<file path="src/rtl/wordline_encoder_16_4_pkg.sv">
// Shared sizing and state encoding for the 16-to-4 wordline encoder.
package wordline_encoder_16_4_pkg;

  localparam int N_REGS = 16;
  localparam int ID_W   = $clog2(N_REGS);

  typedef enum logic {
    ST_IDLE  = 1'b0,
    ST_DRAIN = 1'b1
  } state_t;

endpackage

</file>
<file path="src/rtl/wordline_encoder_16_4_ffs.sv">
// Combinational find-first-set over 16 requests, searching upward from start and
// wrapping 15->0; idx is 0 when no request is set.
module wordline_encoder_16_4_ffs
  import wordline_encoder_16_4_pkg::*;
(
  input  logic [N_REGS-1:0] req,
  input  logic [ID_W-1:0]   start,
  output logic [ID_W-1:0]   idx,
  output logic              any
);

  logic [ID_W-1:0] pos;

  // Scan from the farthest offset down so the nearest set bit is the last write.
  always_comb begin
    idx = '0;
    any = 1'b0;
    pos = '0;
    for (int i = N_REGS - 1; i >= 0; i--) begin
      pos = start + ID_W'(i);
      if (req[pos]) begin
        idx = pos;
        any = 1'b1;
      end
    end
  end

endmodule

</file>
<file path="src/rtl/wordline_encoder_16_4.sv">
// Serialises a 16-bit request mask into 4-bit register IDs, one per handshake.
// Define ENC_ROUND_ROBIN_EN for rotating selection; otherwise the lowest index wins.
//
// state    | meaning
// ST_IDLE  | waiting for a non-zero mask; mask_ready high
// ST_DRAIN | offering the selected pending ID; id_valid high
module wordline_encoder_16_4
  import wordline_encoder_16_4_pkg::*;
(
  input  logic              clk,
  input  logic              rst_n,
  input  logic [N_REGS-1:0] mask_in,
  input  logic              mask_valid,
  output logic              mask_ready,
  output logic [ID_W-1:0]   reg_id,
  output logic              id_valid,
  input  logic              id_ready,
  output logic              id_last,
  output logic [N_REGS-1:0] pending
);

  state_t            state_q, state_d;
  logic [N_REGS-1:0] pending_q, pending_d;
  logic [ID_W-1:0]   sel_idx;
  logic [ID_W-1:0]   start;
  logic              sel_any;
  logic              single_bit;
  logic              accept_id;

`ifdef ENC_ROUND_ROBIN_EN
  logic [ID_W-1:0] rr_ptr;

  always_ff @(posedge clk or negedge rst_n) begin
    if (!rst_n) begin
      rr_ptr <= '0;
    end else if (accept_id) begin
      rr_ptr <= reg_id + ID_W'(1);
    end
  end

  assign start = rr_ptr;
`else
  assign start = '0;
`endif

  wordline_encoder_16_4_ffs u_ffs (
    .req   (pending_q),
    .start (start),
    .idx   (sel_idx),
    .any   (sel_any)
  );

  // Exactly one bit left: non-zero and clearing the lowest set bit leaves nothing.
  assign single_bit = (pending_q != '0) &&
                      ((pending_q & (pending_q - N_REGS'(1))) == '0);

  assign mask_ready = (state_q == ST_IDLE);
  assign id_valid   = (state_q == ST_DRAIN) && sel_any;
  assign reg_id     = id_valid ? sel_idx : '0;
  assign id_last    = id_valid && single_bit;
  assign accept_id  = id_valid && id_ready;
  assign pending    = pending_q;

  always_ff @(posedge clk or negedge rst_n) begin
    if (!rst_n) begin
      state_q   <= ST_IDLE;
      pending_q <= '0;
    end else begin
      state_q   <= state_d;
      pending_q <= pending_d;
    end
  end

  always_comb begin
    state_d   = state_q;
    pending_d = pending_q;
    unique case (state_q)
      ST_IDLE: begin
        if (mask_valid && (mask_in != '0)) begin
          pending_d = mask_in;
          state_d   = ST_DRAIN;
        end
      end
      ST_DRAIN: begin
        if (accept_id) begin
          pending_d = pending_q & ~(N_REGS'(1) << reg_id);
          if (id_last) begin
            state_d = ST_IDLE;
          end
        end
      end
      default: begin
        state_d   = ST_IDLE;
        pending_d = '0;
      end
    endcase
  end

endmodule

</file>
<file path="config.mk">
export PLATFORM = ihp-sg13g2
export DESIGN_NAME = wordline_encoder_16_4
export DESIGN_NICKNAME = d
export VERILOG_FILES = /design/src/rtl/wordline_encoder_16_4_pkg.sv /design/src/rtl/wordline_encoder_16_4_ffs.sv /design/src/rtl/wordline_encoder_16_4.sv
export SDC_FILE = /design/constraint.sdc
export NUM_CORES = 1
export LEC_CHECK = 0
export BUFFER_PORTS_ARGS = -buffer_cell sg13g2_buf_2
export CORE_MARGIN = 22
export CORE_UTILIZATION = 67
export DETAILED_ROUTE_END_ITERATION = 7
export PLACE_DENSITY = 0.88
export SYNTH_ARGS = -nofsm -noshare
export SYNTH_HDL_FRONTEND = slang
export SYNTH_HIERARCHICAL = 1
export SYNTH_SLANG_ARGS = --single-unit
</file>
<file path="constraint.sdc">
create_clock -name clk -period 4.3 [get_ports clk]
set_input_delay 0.86 -clock clk [delete_from_list [all_inputs] [get_ports clk]]
set_output_delay 0.86 -clock clk [all_outputs]
set_load 0.02 [all_outputs]
</file>
==> results of run 1 <==
## stage by stage
step           std cells  utilization  cell area (um2)  setup WS (ns)  total power, W
2_1_floorplan        474            -             6430           1.62         0.00133
6_report             513        0.711             6540           1.28         0.00179
4_1_cts              513        0.711             6540           1.32         0.00174
5_1_grt              513        0.711             6540           1.14         0.00190
3_3_place_gp         505        0.701             6460           1.64         0.00162
3_5_place_dp         505        0.701             6460           1.54         0.00165
## layer usage
layer | wire length, um | up-vias | part of all wire
Metal1 | - | 1834 | -
Metal2 | 7390 | 1854 | 0.49
Metal3 | 6340 | 228 | 0.42
Metal4 | 1400 | 2 | 0.092
Metal5 | 15 | - | 0.00099
## worst max path at each step
stage | to | slack [ns] | cells after the start | from
after global routing | reg_id[3] | 1.14 | 11 | pending[2]
after CTS | reg_id[3] | 1.32 | 11 | pending[2]
after detailed placement | reg_id[3] | 1.54 | 11 | pending[2]
final | reg_id[3] | 1.28 | 11 | pending[2]
after global placement | reg_id[3] | 1.64 | 11 | pending[2]
after floorplan | reg_id[3] | 1.62 | 11 | pending[2]
## report_power, final
part           switching, W  internal [W]
combinational      0.000830      0.000542
clock             0.0000417     0.0000448
sequential        0.0000331      0.000295
total              0.000905      0.000882
## logic make-up (layout without fill, tap and decap cells)
kind of cell              count (synthesis)  count (layout)
AOI/OAI and AO/OA                       129             129
xor gates and xnor gates                 14              14
buffers and inverters                    73             112
DFF                                      17              17
muxes                                    62              62
other                                     1               5
and+or+nand+nor                         174             174
## critical path: cells and delay by family, from the launching register on
kind / cells / cell delay, ns
and+or+nand+nor: 6 / 0.95
muxes: 2 / 0.56
buffers and inverters: 3 / 0.29
DFF: 1 / 0.19
## flip-flops by register name, indices dropped and copies added (netlist names)
| register | flops |
|---|---|
| pending | 16 |
| state_q | 1 |
## final cells by class
type | instances | area, um2 | share of cell area
Clock inverter | 3 | 16.3 | 0.00250
Clock buffer | 5 | 72.6 | 0.0111
Multi-Input combinational cell | 379 | 4820 | 0.736
Inverter | 35 | 191 | 0.0291
Timing Repair Buffer | 69 | 577 | 0.0882
Tie cell | 5 | 36.3 | 0.00554
Sequential cell | 17 | 833 | 0.127
## layout by cell type, fill, tap and decap left out, types with 6 or more instances in the layout
cell and instances:
nand3_1 14, o21ai_1 64, dfrbpq_1 17, xnor2_1 11
buf_1 27, inv_1 38, a21oi_1 26, nand2_1 44
buf_2 42, nand2b_1 15, a21o_1 16, nor2b_1 6
or2_1 7, a221oi_1 8, a22oi_1 13, nand4_1 8
mux2_1 30, nor2_1 31, nor3_1 12, nor4_1 9
mux4_1 32, and2_1 16
## cell usage after synthesis
cell and n:
and3_1 2, nand4_1 8, xnor2_1 11, nand2b_1 15, nor2b_1 6, a21oi_2 2, a21oi_1 26, o21ai_1 64
or3_1 4, or2_2 1, or4_1 1, or2_1 7, nor4_1 9, buf_2 11, nand3_1 14, mux2_1 30
buf_1 14, and4_1 1, buf_4 5, buf_8 4, a21o_1 16, a221oi_1 8, inv_1 35, xor2_1 3
a22oi_1 13, and2_1 16, buf_16 4, nor2_1 31, nor3_1 12, nor4_2 3, tielo 1, nand2_1 44
mux4_1 32, dfrbpq_1 17
==> results.md, run 1 <==
- Syn. warnings: 4
- Fin Hold WS: 0.387 ns
- Cts repair resizes: 0
- Die H: 142 um
- R2r startpoint: pending[1]
- I/O pin count: 43
- CTS tree: done
- Yosys top cell area share: 0.191
- Number of diodes: 0
- Drt total wl: 15.2 mm
- CTS root buf: buf_4
- Largest net degree at the start of global routing: 45
- Top cells by area, synth: mux4_1 19%, dfrbpq_1 13%, o21ai_1 9.1%
- Htree depth: 2
- Compound-gate portion of the synthesized area: 0.204
- Clock skew: 0.00627 ns
- Drt drc: 0
- FP Rows: 25
- Critical path, cell by cell: mux4_1, mux4_1, or2_2, nand2b_1, nor4_1, nand3_1, nand2_1, inv_1, nand2_1, inv_1, buf_2
- Aggregate global routing overflow: 0
- Hold Vio Cnt, Final: 0
- Max Cap Viol: 0
- Detailed Route Iter0 Violations: 497
- Post-CTS Setup Repair Bufs: 0
- Die X: 142 um
- Xor/xnor cell area share of the yosys netlist: 0.0318
- Hold Path Origin: state_q
- Hold Buf Count CTS: 0
- Synthesized flop and latch total: 17
- Setup violators final: 0
- Sink Count: 17
- Arr. time, crit path: 2.16 ns
- Largest family of logic cells by synthesized area: multiplexers
- Sequential area share after synthesis: 0.130
- Final period util: 0.703
- Max_slew headroom: 0.887
- Max IR drop VDD: 3.53 mV
- Multiplexer area fraction after synthesis: 0.276
- Metal2 Use GR: 0.276
- Routed vias: 3918
- Hold endpoint: state_q
- Antenna violations before repair: 0
- Simple-gate share of the synthesized area: 0.242
- Critical Path Fanout Max: 8
- Fin nets: 532
- Post-Synthesis Cell Area: 6400 um2
- Layout cell share with drive strength beyond 1: 0.103
- Critical Path End Type: output port
- Endpoint of the worst register-to-register path: pending[1]
- Worst path slowest cell: mux4_1
- Synthesized area per cell: 13.6 um2
- Pwr/cell area: 273 nW/um2
- Status: finished, final reports clean
- Max Fclk: 331 MHz
- Reg2reg path depth: 13
- Detailed Routing Iterations Pass 1: 4
- Req. time, crit path: 3.44 ns
- Core Area: 9210 um2
- Die area: 20100 um2
- Mapped Cells: 470
- Global Route Usage Sum: 0.102
- Unique cell type count in the Yosys netlist: 34
- Lkg Pwr: 204 nW
- First-pass GRT wire length: 23.7 mm
- Wire per inst: 29.5 um
- Top Usage Layer GRT: Metal2
- GR Util Metal4: 0.00612
- Fin crit period: 3.02 ns
- CTS Buf Count: 5
- Max-fanout violation count: 0
- Hold path cells: 2
- Gpl congestion: 0.545
- Clock latency at the later pin of the worst-skew pair: 0.19 ns
- CP Class: reg2out
- Post-synth top area cell: mux4_1
- Clk pin slew, worst setup/hold paths: 0.04 ns
- DP HPWL: 12.0 mm
- Vias/cell: 7.64
- Post-route ant nets: 0
- Vias in the first global route: 3585
- CP max stage delay: 0.31 ns
- Filler Cell Count: 446
- Maximum clock insertion buffer count: 2
- Area grow syn2layout: 2.27%
- Tap Cells: 0
- Hold/Removal Path Class: reg2reg
- Setup TNS: 0 ns
- FF-to-FF setup slack: 1.89 ns
- Critical Path Start Type: register
- Initial core utilization: 0.695
- Metal3 usage: 0.144
- # port buffers: 42
- RSZ-0062 raised after global routing: no
- Final Slew Violations: 0
- Worst-Margin Slew: 0.283 ns
No activity file was read; power rests on OpenSTA's default activity.
==> run 2: changes to the inputs <==
--- a/config.mk
+++ b/config.mk
@@ -7,9 +7,9 @@
 export LEC_CHECK = 0
 export BUFFER_PORTS_ARGS = -buffer_cell sg13g2_buf_2
 export CORE_MARGIN = 22
-export CORE_UTILIZATION = 67
+export CORE_UTILIZATION = 63
 export DETAILED_ROUTE_END_ITERATION = 7
-export PLACE_DENSITY = 0.88
+export PLACE_DENSITY = 0.84
 export SYNTH_ARGS = -nofsm -noshare
 export SYNTH_HDL_FRONTEND = slang
 export SYNTH_HIERARCHICAL = 1
==> constraint.sdc (replaced) <==
create_clock -name clk -period 3.2 [get_ports clk]
set_input_delay 0.64 -clock clk [delete_from_list [all_inputs] [get_ports clk]]
set_output_delay 0.64 -clock clk [all_outputs]
set_load 0.02 [all_outputs]
==> run 2 against run 1 <==
Critical path depth unchanged; critical endpoint unchanged; largest cell class unchanged; largest power group unchanged; hold slack worse by 0.050 ns; highest routed layer unchanged; non-clock buffer count is the same; power increased by 35%; clock power is 31% higher; sequential share of layout area is the same; combinational power increased by 34%; flip-flop and latch count unchanged.
==> results.md, run 2 (synthesis results as in run 1) <==
- Status: finished, final reports clean
- Aggregate global routing overflow: 0
- Max IR drop VDD: 5.24 mV
- DP HPWL: 12.4 mm
- Pwr/cell area: 368 nW/um2
- Clk network pwr share: 0.048
- Critical path, cell by cell: mux4_1, mux4_1, or2_2, nand2b_1, nor4_1, nand3_1, nand2_1, inv_1, nand2_1, inv_1, buf_2
- Hold Vio Cnt, Final: 0
- CTS root buf: buf_4
- Max reg flops: 16
- Top sig layer: Metal5
- Sw Pwr: 0.00122 W
- Req. time, crit path: 2.56 ns
- Number of diodes: 0
- Post-CTS Setup Repair Bufs: 0
- Fin crit period: 2.74 ns
- WL Metal3: 6.58 mm
- Cts repair resizes: 0
- Die X: 145 um
- Antenna violations before repair: 0
- Tap Cells: 0
- Final Slew Violations: 0
- Drt drc: 0
- Max Cap Viol: 0
- Cell-internal power: 0.00119 W
- Vias/cell: 7.81
- CP Class: reg2out
- Routed vias: 4005
- CTS tree: done
- Logic pwr share: 0.766
- Sink Count: 17
- Reg power frac: 0.186
- Initial core utilization: 0.649
- Die H: 145 um
- Clk pin slew, worst setup/hold paths: 0.04 ns
- Sw Ratio: 0.507
- I/O pin count: 43
- Setup TNS: 0 ns
- Most frequent cells in the layout: 64 x o21ai_1, 44 x nand2_1, 42 x buf_2
- Final cell count without fillers: 513
- Worst path top cell family by delay: simple AND/OR/NAND/NOR gates
- Global Route Usage Sum: 0.0968
- # placed instances: 505
- First-pass GRT wire length: 24.0 mm
- Wire per inst: 30.3 um
- Gpl congestion: 0.550
- Final period util: 0.858
- RSZ-0062 raised after global routing: no
- Clock latency at the later pin of the worst-skew pair: 0.19 ns
- Hold Buf Count CTS: 0
- Endpoint of the worst register-to-register path: pending[5]
- FF-to-FF setup slack: 0.80 ns
- Maximum clock insertion buffer count: 2
- Commonest non-fill, non-tap cell in the layout: o21ai_1
- Max-fanout violation count: 0
- R2r startpoint: pending[2]
- Worst-Margin Slew: 0.317 ns
- Hold/Removal Path Class: reg2reg
- Critical Path Fanout Max: 8
- Layout cell share with drive strength beyond 1: 0.103
- Total power draw: 0.00241 W
- DR WL Metal4: 1.53 mm
- Metal2 wire length: 7.39 mm
- Hold endpoint: pending[10]
- Critical Path End Type: output port
- Max Fclk: 364 MHz
- Max_slew headroom: 0.873
- Detailed Routing Iterations Pass 1: 5
- Setup violators final: 0
- Core Area: 9860 um2
- Detailed Route Iter0 Violations: 496
- Post-route ant nets: 0
- Clock skew: 0.00218 ns
- Drt total wl: 15.6 mm
- Largest net degree at the start of global routing: 45
- Area grow syn2layout: 2.27%
- Crit path buffers/inverters: 3
- Reg2reg path depth: 13
- Htree depth: 2
- Lkg Pwr: 239 nW
- Fin nets: 532
- Hold Path Origin: pending[10]
- FP Rows: 26
- Die area: 21000 um2
- Arr. time, crit path: 2.10 ns
- CP max stage delay: 0.31 ns
- Critical Path Start Type: register
- Vias in the first global route: 3621
- Hold path cells: 2
- Worst path slowest cell: mux4_1
- # port buffers: 42
- CTS Buf Count: 5
## run 2: cell counts in the layout (fill, tap and decap cells not counted)
No cell type changed its count.
## run 2: final cells by class
type	instances	area, um2
repair buffers	69	577
flip-flops and latches	17	833
clock buffers	5	72.6
clock inverters	3	16.3
inverters	35	191
multi-input cells	379	4820
fillers	517	3310
tie cells	5	36.3
## run 2: worst max path at each step
stage | from | end | cells past startpoint
global route | pending[2] | reg_id[3] | 11
floorplan | pending[2] | reg_id[3] | 11
CTS | pending[2] | reg_id[3] | 11
global placement | pending[2] | reg_id[3] | 11
finish | pending[2] | reg_id[3] | 11
detailed placement | pending[2] | reg_id[3] | 11
## run 2: worst register-to-register path, stage delays in order (launching register included)
cell and delay [ns]:
dfrbpq_1 0.19, mux4_1 0.24, mux4_1 0.31, or2_2 0.18
nand2b_1 0.10, nor4_1 0.12, nand3_1 0.23, nand2_1 0.13
inv_1 0.12, and2_1 0.13, a21oi_2 0.09, buf_1 0.21
o21ai_1 0.13, o21ai_1 0.08
## run 2: layer usage
| layer | track usage | vias to the layer above |
|---|---|---|
| Metal5 | 0 | - |
| Metal1 | - | 1837 |
| Metal4 | 0.00723 | 8 |
| Metal2 | 0.256 | 1876 |
| Metal3 | 0.139 | 284 |
## run 2: power groups by stage
stage / combinational (W) / clock (W) / sequential, W
2_1_floorplan: 0.00128 / 0 / 0.000504
3_3_place_gp: 0.00174 / 0 / 0.000445
3_5_place_dp: 0.00178 / 0 / 0.000449
4_1_cts: 0.00178 / 0.000114 / 0.000445
5_1_grt: 0.00198 / 0.000123 / 0.000452
6_report: 0.00184 / 0.000114 / 0.000448
## run 2: stage by stage
stage / instance area [um2] / utilization / hold WS, ns / setup WS, ns
floorplan: 6430 / - / 0.369 / 0.741
global placement: 6460 / 0.655 / 0.308 / 0.775
detailed placement: 6460 / 0.655 / 0.325 / 0.702
CTS: 6540 / 0.664 / 0.336 / 0.485
global route: 6540 / 0.664 / 0.353 / 0.309
finish: 6540 / 0.664 / 0.337 / 0.455
==> run 3: changes to the inputs <==
--- a/config.mk
+++ b/config.mk
@@ -6,10 +6,12 @@
 export NUM_CORES = 1
 export LEC_CHECK = 0
 export BUFFER_PORTS_ARGS = -buffer_cell sg13g2_buf_2
+export CELL_PAD_IN_SITES_DETAIL_PLACEMENT = 0
+export CELL_PAD_IN_SITES_GLOBAL_PLACEMENT = 2
 export CORE_MARGIN = 22
-export CORE_UTILIZATION = 63
+export CORE_UTILIZATION = 40
 export DETAILED_ROUTE_END_ITERATION = 7
-export PLACE_DENSITY = 0.84
+export PLACE_DENSITY_LB_ADDON = 0.1
 export SYNTH_ARGS = -nofsm -noshare
 export SYNTH_HDL_FRONTEND = slang
 export SYNTH_HIERARCHICAL = 1
==> run 3 against run 2 <==
Clock power about the same; final area stayed put; maximum frequency decreased by 3.2%; power fell by 0.42%; final cell count unchanged; combinational power about the same; setup slack got worse by 0.090 ns; routed wire length up 7.6%; die area up 39%; critical path depth unchanged.
==> results.md, run 3 (synthesis results as in run 1) <==
- Htree depth: 2
- Hold/Removal Path Class: reg2reg
- Fin crit period: 2.83 ns
- Drt total wl: 16.7 mm
- Vias in the first global route: 3707
- Critical Path Start: pending[3]
- Clk pin slew, worst setup/hold paths: 0.04 ns
- Tap Cells: 0
- Initial core utilization: 0.406
- Hold Vio Cnt, Final: 0
- Layout cell share with drive strength beyond 1: 0.103
- Gpl congestion: 0.524
- Pwr/cell area: 366 nW/um2
- Die area: 29100 um2
- CTS Buf Count: 5
- Critical Path Fanout Max: 8
- Critical path, cell by cell: mux4_1, mux4_1, or2_2, nand2b_1, nor4_1, nand3_1, nand2_1, inv_1, nand2_1, inv_1, buf_2
- Critical Path Start Type: register
- Lkg Pwr: 591 nW
- Post-route ant nets: 0
- Hold Path Origin: pending[10]
- Arr. time, crit path: 2.19 ns
- # port buffers: 42
- Cts repair resizes: 0
- Setup TNS: 0 ns
- Final Slew Violations: 0
- Global Route Usage Sum: 0.0778
- Req. time, crit path: 2.56 ns
- Setup violators final: 0
- Final period util: 0.886
- Max Cap Viol: 0
- FF-to-FF setup slack: 0.78 ns
- FP Rows: 33
- DP HPWL: 13.3 mm
- Clock latency at the later pin of the worst-skew pair: 0.19 ns
- Fin nets: 532
- Max Fclk: 353 MHz
- Detailed Route Iter0 Violations: 240
- Core Area: 15700 um2
- Post-CTS Setup Repair Bufs: 0
- Max IR drop VDD: 3.98 mV
- Clock skew: 0.00391 ns
- Aggregate global routing overflow: 0
- Detailed Routing Iterations Pass 1: 4
- Die H: 170 um
- Vias/cell: 7.26
- Status: finished, final reports clean
- Crit path buffers/inverters: 3
- First-pass GRT wire length: 25.8 mm
- Final Util: 0.416
- Worst-Margin Slew: 0.367 ns
- Commonest non-fill, non-tap cell in the layout: o21ai_1
- Critical Path End Type: output port
- Largest net degree at the start of global routing: 45
- Hold path cells: 2
- Metal2 wire length: 8.77 mm
- Max_slew headroom: 0.854
- CTS root buf: buf_4
- Wire per inst: 32.6 um
- CP max stage delay: 0.32 ns
- Max reg flops: 16
- Hold endpoint: pending[10]
- Area after DPL: 6460 um2
- Sink Count: 17
- CTS tree: done
- Antenna violations before repair: 0
- Worst path slowest cell: mux4_1
- Die X: 170 um
- Drt drc: 0
- Reg2reg path depth: 13
- Worst path top cell family by delay: simple AND/OR/NAND/NOR gates
- Hold Buf Count CTS: 0
- WL Metal3: 7.11 mm
- RSZ-0062 raised after global routing: no
- DR WL Metal4: 853 um
- Area grow syn2layout: 2.27%
- CP Class: reg2out
- Filler Cell Count: 1047
- Most frequent cells in the layout: 64 x o21ai_1, 44 x nand2_1, 42 x buf_2
- Routed vias: 3725
- I/O pin count: 43
- Final Instance Area: 6540 um2
- Number of diodes: 0
- R2r startpoint: pending[3]
- Maximum clock insertion buffer count: 2
- Max-fanout violation count: 0
- Endpoint of the worst register-to-register path: pending[0]
==> run 3: power breakdown <==
group,internal [W],switching [W]
clock,0.0000602,0.0000544
combinational,0.000728,0.00111
sequential,0.000397,0.0000499
total,0.00119,0.00121
==> run 3: metrics by stage <==
stage                     power [W]  setup slack, ns  instances  hold WS [ns]
after floorplan             0.00179            0.741        474         0.369
after global placement      0.00226            0.588        505         0.324
after detailed placement    0.00224            0.567        505         0.324
after CTS                   0.00236            0.345        513         0.337
after global routing        0.00259            0.171        513         0.365
final                       0.00240            0.365        513         0.338
==> run 3: final cells by class <==
class,instances,area (um2),area share
flip-flops and latches,17,833,0.127
inverters,35,191,0.0291
clock inverters,3,16.3,0.00250
clock buffers,5,72.6,0.0111
multi-input cells,379,4820,0.736
repair buffers,69,577,0.0882
tie cells,5,36.3,0.00554
==> run 3: tightest hold or removal path, cell delays in order (launching register included) <==
cell and delay (ns):
dfrbpq_1 0.21, o21ai_1 0.05, o21ai_1 0.04
==> run 3: worst max-delay path by stage <==
stage,slack [ns],to,depth (start not counted)
6_report,0.37,reg_id[3],11
5_1_grt,0.17,reg_id[3],11
4_1_cts,0.34,reg_id[3],11
3_5_place_dp,0.57,reg_id[3],11
3_3_place_gp,0.59,reg_id[3],11
2_1_floorplan,0.74,reg_id[3],11
==> run 3: metal layers <==
metal	share of wire	vias to the layer above	track usage
Metal2	0.52	1816	0.209
Metal1	-	1835	-
Metal4	0.051	0	0.00142
Metal5	0	-	0
Metal3	0.42	74	0.113
